<file path="src/rtl/regfile_pc_pkg.sv">
// Shared types and constants for the register file / PC block.
package regfile_pc_pkg;

  localparam int unsigned RegAddrW = 5;
  localparam int unsigned DataW    = 32;
  localparam int unsigned NumRegs  = 1 << RegAddrW;

  localparam logic [DataW-1:0] DefResetPc = 32'h0000_0000;
  localparam int unsigned      DefPcStep  = 4;

  typedef enum logic [2:0] {
    PhIf  = 3'd0,
    PhId  = 3'd1,
    PhEx  = 3'd2,
    PhMem = 3'd3,
    PhWb  = 3'd4
  } phase_e;

endpackage

</file>
<file path="src/rtl/regfile_2r1w.sv">
// 32x32 register file: two async read ports, one sync write port, r0 tied to zero.
// Optional write-to-read bypass enabled by defining REGFILE_BYPASS_EN.
module regfile_2r1w
  import regfile_pc_pkg::*;
(
  input  logic                clk_i,
  input  logic                rst_ni,
  input  logic                we_i,
  input  logic [RegAddrW-1:0] waddr_i,
  input  logic [DataW-1:0]    wdata_i,
  input  logic [RegAddrW-1:0] raddr_a_i,
  input  logic [RegAddrW-1:0] raddr_b_i,
  output logic [DataW-1:0]    rdata_a_o,
  output logic [DataW-1:0]    rdata_b_o
);

  logic [DataW-1:0] mem_q [NumRegs];
  logic             wr_en;

  assign wr_en = we_i && (waddr_i != '0);

  always_ff @(posedge clk_i) begin
    if (!rst_ni) begin
      for (int i = 0; i < NumRegs; i++) begin
        mem_q[i] <= '0;
      end
    end else if (wr_en) begin
      mem_q[waddr_i] <= wdata_i;
    end
  end

  always_comb begin
    rdata_a_o = (raddr_a_i == '0) ? '0 : mem_q[raddr_a_i];
    rdata_b_o = (raddr_b_i == '0) ? '0 : mem_q[raddr_b_i];
`ifdef REGFILE_BYPASS_EN
    // Forward the in-flight write so decode sees it in the commit cycle.
    if (wr_en && (raddr_a_i == waddr_i)) rdata_a_o = wdata_i;
    if (wr_en && (raddr_b_i == waddr_i)) rdata_b_o = wdata_i;
`endif
  end

endmodule

</file>
<file path="src/rtl/regfile_pc.sv">
// Architectural state: register file, PC and the five-phase instruction loop.
// Build option REGFILE_BYPASS_EN enables register write bypass on the read ports.
module regfile_pc
  import regfile_pc_pkg::*;
#(
  parameter logic [31:0] RESET_PC = DefResetPc,
  parameter int unsigned PC_STEP  = DefPcStep
) (
  input  logic        clk,
  input  logic        rst_n,
  input  logic        stall,
  input  logic        reg_update,
  input  logic [31:0] reg_new,
  input  logic [4:0]  rd_addr,
  input  logic        pc_update,
  input  logic [31:0] pc_new,
  input  logic [4:0]  rs_addr,
  input  logic [4:0]  rt_addr,
  output logic [31:0] rs_data,
  output logic [31:0] rt_data,
  output logic [31:0] pc,
  output logic [2:0]  phase,
  output logic        ir_load,
  output logic        commit
);

  phase_e      phase_q, phase_d;
  logic [31:0] pc_q, pc_d;
  logic        unused_pc_lsb;

  assign unused_pc_lsb = ^pc_new[1:0];

  always_ff @(posedge clk) begin
    if (!rst_n) begin
      phase_q <= PhIf;
    end else begin
      phase_q <= phase_d;
    end
  end

  always_comb begin
    phase_d = phase_q;
    case (phase_q)
      PhIf:    if (!stall) phase_d = PhId;
      PhId:    if (!stall) phase_d = PhEx;
      PhEx:    if (!stall) phase_d = PhMem;
      PhMem:   if (!stall) phase_d = PhWb;
      PhWb:    if (!stall) phase_d = PhIf;
      // Illegal codes recover to IF regardless of stall.
      default: phase_d = PhIf;
    endcase
  end

  always_comb begin
    phase   = phase_q;
    ir_load = (phase_q == PhIf) && !stall;
    commit  = (phase_q == PhWb) && !stall;
  end

  always_comb begin
    pc_d = pc_q;
    if (commit) begin
      pc_d = pc_update ? {pc_new[31:2], 2'b00} : pc_q + 32'(PC_STEP);
    end
  end

  always_ff @(posedge clk) begin
    if (!rst_n) begin
      pc_q <= RESET_PC;
    end else begin
      pc_q <= pc_d;
    end
  end

  assign pc = pc_q;

  regfile_2r1w u_regfile (
    .clk_i     (clk),
    .rst_ni    (rst_n),
    .we_i      (commit && reg_update),
    .waddr_i   (rd_addr),
    .wdata_i   (reg_new),
    .raddr_a_i (rs_addr),
    .raddr_b_i (rt_addr),
    .rdata_a_o (rs_data),
    .rdata_b_o (rt_data)
  );

endmodule

</file>
<file path="config.mk">
export PLATFORM = asap7
export DESIGN_NAME = regfile_pc
export DESIGN_NICKNAME = d
export VERILOG_FILES = /design/src/rtl/regfile_pc_pkg.sv /design/src/rtl/regfile_2r1w.sv /design/src/rtl/regfile_pc.sv
export SDC_FILE = /design/constraint.sdc
export NUM_CORES = 2
export LEC_CHECK = 0
export ABC_AREA = 1
export BUFFER_PORTS_ARGS = -buffer_cell BUFx2_ASAP7_75t_R
export CORE_ASPECT_RATIO = 1.1
export CORE_UTILIZATION = 47
export CORNER = BC
export CTS_BUF_LIST = BUFx4_ASAP7_75t_R BUFx8_ASAP7_75t_R
export CTS_CLUSTER_SIZE = 14
export DETAILED_ROUTE_END_ITERATION = 6
export GPL_ROUTABILITY_DRIVEN = 0
export PLACE_DENSITY = 0.65
export RECOVER_POWER = 50
export SYNTH_ARGS = -nofsm -noshare
export SYNTH_HDL_FRONTEND = slang
export SYNTH_SLANG_ARGS = --single-unit
</file>
<file path="constraint.sdc">
# times in ps, capacitances in fF
create_clock -name clk -period 250 [get_ports clk]
set_clock_uncertainty 10 [all_clocks]
set_input_delay 12.5 -clock clk [delete_from_list [all_inputs] [get_ports clk]]
set_output_delay 12.5 -clock clk [all_outputs]
set_load 0.5 [all_outputs]
</file>
Word-level counts from Yosys, hierarchy flattened
Memories as Yosys holds them, arrays and structs flattened.
Index checks and enable logic that the tools add are counted.
{"block": "op_classes", "n_addsub": 1, "eq_ne": 9, "muxes": 16, "n_reduce_logical": 11}
{"op": "$mux W32", "count": 4}
{"op": "$add A32 B3 Y32 const B", "count": 1}
{"op": "$reduce_or A32 Y1", "count": 1}
{"op": "$mux W3", "count": 5}
{"op": "$pmux W3 S5", "count": 1}
{"op": "$logic_not A5 Y1", "count": 2}
{"op": "$ne A2 B2 Y1 const B", "count": 5}
{"op": "$eq A3 B2 Y1 const B", "count": 2}
{"op": "$mux W1", "count": 5}
{"op": "$mux W5", "count": 1}
{"op": "$reduce_and A5 Y1", "count": 1}
{"op": "$reduce_bool A5 Y1", "count": 1}
{"op": "$logic_and A1 B1 Y1", "count": 4}
{"op": "$eq A3 B1 Y1 const B", "count": 1}
{"op": "$eq A3 B3 Y1 const B", "count": 1}
{"op": "$logic_not A3 Y1", "count": 1}
{"op": "$logic_not A1 Y1", "count": 1}
{"block": "word_totals", "reg_bits": 35, "ram_bits": 1024, "in_bits": 84, "output_inout_bits": 101, "word_cells": 40, "n_memories": 1}
{"memory": "u_regfile.mem_q", "words": 32, "width": 32, "rd": 2, "rd_ports_with_merged_regs": 0, "write_ports": 32, "line": "regfile_2r1w.sv:17", "text": "logic [DataW-1:0] mem_q [NumRegs];"}

Logic depth before layout (Yosys ltp)
{"block": "logic_depth", "ltp_word": 9, "mapped_depth": 10, "mapped_depth_nobuf": 10}

Hierarchy
Synthesis repeated with hierarchy kept, for this count alone.
{"block": "hier_totals", "cells_unflattened": 7378, "hier_area_um2": 940.760}
{"mod": "regfile_2r1w", "instances": 1, "cells_per_inst": 7009, "area_each_um2": 900.169, "seq_area_each_um2": 289.267}
{"mod": "regfile_pc", "instances": 1, "cells_per_inst": 369, "area_each_um2": 40.591, "seq_area_each_um2": 9.623}

Worst setup path after synthesis
OpenSTA, ideal clock, no wires.
{"block": "synth_path", "path_kind": "reg-to-reg", "from": "register phase_q[0], in the netlist phase[0]", "to": "memory u_regfile.mem_q[7][11]", "setup_ps": 14.5, "arrival_time_ps": 199.6, "required_ps": 225.5, "path_slack_ps": 25.9, "path_stages_with_launch": 11, "n_path_buf": 3, "period_less_slack_ps": 224.1, "path_cell_list": "DFFHQNx1 -> NAND2x2 -> NOR2x2 -> NAND3x2 -> INVx3 -> AND3x2 -> BUFx6f -> AO21x1 -> BUFx6f -> BUFx12f -> OAI21x1"}
{"item": "from (decl)", "line": "regfile_pc.sv:27", "text": "phase_e phase_q, phase_d;"}
{"item": "from (signal assigned)", "line": "regfile_pc.sv:35", "text": "phase_q <= PhIf;"}
{"item": "from (signal assigned)", "line": "regfile_pc.sv:37", "text": "phase_q <= phase_d;"}
{"item": "to (decl)", "line": "regfile_2r1w.sv:17"}

==> run summary <==
Status = finished, violations left
Violated checks = negative setup slack
M4 wire len = 6640 µm
Grt total ovfl = 0
Final critical-path required period = 292 ps
Post-synthesis adder-cell area fraction = 0%
Worst-path clk slew = 11 ps
DR WL/cell = 4.32 µm
Post-synthesis cell type count = 38
Design Power = 14.9 mW
Fin cells = 8654
Root Driver = BUFx8
Die Width = 45.3 µm
Hold Worst Slack = 14.5 ps
Final ANT Viol Nets = 0
Die area = 2250 µm²
Pre-Repair DR Iteration Count = 5
WL M3 = 18300 µm
Placed Instances = 7617
Seq/Total Area, Yosys = 30.8%
Avg Inst Size Synth = 0.132 µm²
Clock Latency Late Sink = 85 ps
Hold Path Class = input port to flip-flop
Max_slew headroom = 35.3%
CTS buffer count = 130
M3 usage = 38.2%
Slew Limit Fails = 0
Ant. Diodes = 0
Post-detail-place hpwl = 22700 µm
Most Crowded Layer GR = M2
Flop pwr share = 41.5%
Type of the worst setup path = flip-flop to flip-flop
Simple-Gate Fraction of Synth Area = 18.3%
Gate power share = 19.8%
Register bit count reported by yosys = 1025
Proportion of netlist area held by the largest area contributor = 30.8%
Synth area leader = DFFHQNx1
Most Frequent Cell on Critical Path = BUFx6f
M2 Wirelength = 10700 µm
PortBufs = 180
Fraction of layout cells with a size suffix above 1 = 27.3%
TritonCTS clock tree = done
CTS max path bufs = 3
Post-Syn Area = 971 µm²
Via/cell ratio = 10.1
Final Hold Violating Endpoints = 0
Sw Pwr = 4.44 mW
CTS sink cnt = 1025
Synthesis Warnings = 1
Finish-stage setup viols = 877
I/O pins = 185
First-pass GRT wire length = 50100 µm
Vias in the first global route = 72900
Highest-delay cell along the critical path = DFFHQNx1
DR iter-0 viols = 1786
Fmax = 3420 MHz
PnR worst setup slack = -42.4 ps
Synth top area cells = DFFHQNx1, OAI21x1, AOI21x1
Post-synthesis compound-gate area fraction = 42.3%
P_int = 10.5 mW
Crit end category = flip-flop
Largest family of logic cells by synthesized area = compound AO/OA/AOI/OAI gates
Via count = 87300
All-Layer GR Usage = 18.6%
Post-Synthesis Cells = 7369
Row cnt = 176
H-tree levels = 4
Final nets = 8203
Period utilization = 117%
Layout area overhead = 14.4%
Worst endpoint required time = 320 ps
Remaining DRCs = 0
Initial Util = 47.2%
Startpoint Class = flip-flop
Most frequent cells in the layout = OAI21x1, DFFHQNx1, AOI21x1
XOR/XNOR Fraction of Synth Area = 0.0495%
Routing usage on M4 = 7.53%
Switch share = 29.8%
Power per cell area = 13400 nW/µm²
RSZ-0062 raised after global routing = yes
Crit-path cells = NAND2x2 -> NOR2x2 -> NAND3x2 -> INVx3 -> BUFx6f -> BUFx6f -> AND3x4 -> BUFx6f -> BUFx12f -> NAND3x1 -> OAI21x1
Critical Path AT = 363 ps
Worst slew pin tran = 207 ps
Pre-CTS setup slack = -15.8 ps
GRT M2 Usage = 39.9%
Maxcap violations = 0
Leakage = 701 nW
CP peak stage delay = 43 ps
Most common cell after layout, fill and taps aside = OAI21x1
VDD IR max = 7.84 mV
Largest net degree at the start of global routing = 93
Clk pwr share = 38.7%
CP max FO = 22
Post-Route WL = 37400 µm
Die height = 49.7 µm
CORE AREA = 2060 µm²
## critical path: cells and delay by family (launching register included)
| family | cells | cell delay (ps) |
|---|---|---|
| flip-flops | 1 | 43 |
| AND/OR/NAND/NOR | 5 | 100 |
| AO/OA/AOI/OAI | 1 | 12 |
| buffers and inverters | 5 | 69 |
## state kept, by name, summed over array words and instances, names as in the netlist
name	cells
u_regfile.mem_q	992
pc	30
phase	3
## repair_timing
action | CTS | global route
hold endpoints to repair | 1020 | 0
endpoints found under the setup margin | 118 | 854
cloned | 7 | 50
gates resized for setup | 128 | 257
hold buffers | 410 | 0
pin swaps | 123 | 128
setup buffers | 215 | 134
## cell families after synthesis
family                 Yosys count
AO/OA/AOI/OAI                 3719
buffers and inverters         1105
AND/OR/NAND/NOR               1516
flip-flops                    1025
XOR/XNOR                         3
other                            1
## synth_stat cells
master	instances
NAND2x1	159
TIELOx1	1
BUFx4f	20
OR2x2	85
NOR2x2	2
NOR2x1	239
AO21x1	957
AOI221x1	22
BUFx2	764
BUFx3	136
AOI22x1	1
BUFx5	5
NAND3x2	1
NAND2x2	1
AOI21x1	982
AO221x1	21
NAND3x1	420
OR4x1	33
AND2x2	92
INVx1	137
AND3x2	1
BUFx12f	15
INVx3	1
DFFHQNx1	1025
AND3x1	34
AOI211x1	42
INVx2	2
OR5x1	448
OAI22x1	32
AO22x1	1
OA211x2	64
OAI21x1	1520
BUFx4	15
XOR2x2	3
AO32x1	2
OA21x2	75
BUFx6f	10
NOR3x1	1
## power groups by stage
| stage | Sequential [mW] | Clock, mW | Combinational [mW] |
|---|---|---|---|
| 6_report | 6.19 | 5.77 | 2.95 |
| 5_1_grt | 6.19 | 5.92 | 2.98 |
| 4_1_cts | 6.20 | 5.71 | 2.79 |
| 3_5_place_dp | 6.39 | 0 | 2.62 |
| 3_3_place_gp | 6.39 | 0 | 2.61 |
| 2_1_floorplan | 6.39 | 0 | 1.96 |
## path summary, 6_finish.rpt
kind                     startpoint                       to  slack [ps]  cells after the start
max                        phase[1]  u_regfile.mem_q[26][13]         -42                     11
min                      rd_addr[1]    u_regfile.mem_q[1][2]          15                      5
max reg2reg                phase[1]  u_regfile.mem_q[26][13]         -42                     11
min reg2reg  u_regfile.mem_q[7][30]   u_regfile.mem_q[7][30]          26                      1
## per-stage QoR
step	util, %	TNS (ps)	area, µm²
global route	54.0	-11785	1110
floorplan	-	0	971
finish	54.0	-8060	1110
detailed placement	48.2	-157	993
global placement	48.2	-126	993
CTS	52.5	-991	1080
## layout make-up
class,count,area [µm²]
Clock buffer,196,31.6
Clock inverter,30,2.10
Fill cell,9907,947
Inverter,140,6.65
Multi-Input combinational cell,5239,594
Sequential cell,1025,299
Tap cell,441,12.9
Tie cell,2,0.0875
Timing Repair Buffer,1581,164
## routing by layer
layer | part of all wire (%) | vias up
M3 | 49 | 9585
M2 | 29 | 48100
M5 | 4.4 | 64
M6 | 0.20 | 15
M4 | 18 | 1197
M1 | - | 28400
M7 | 0.20 | -
(Power assumes the default switching activity.)
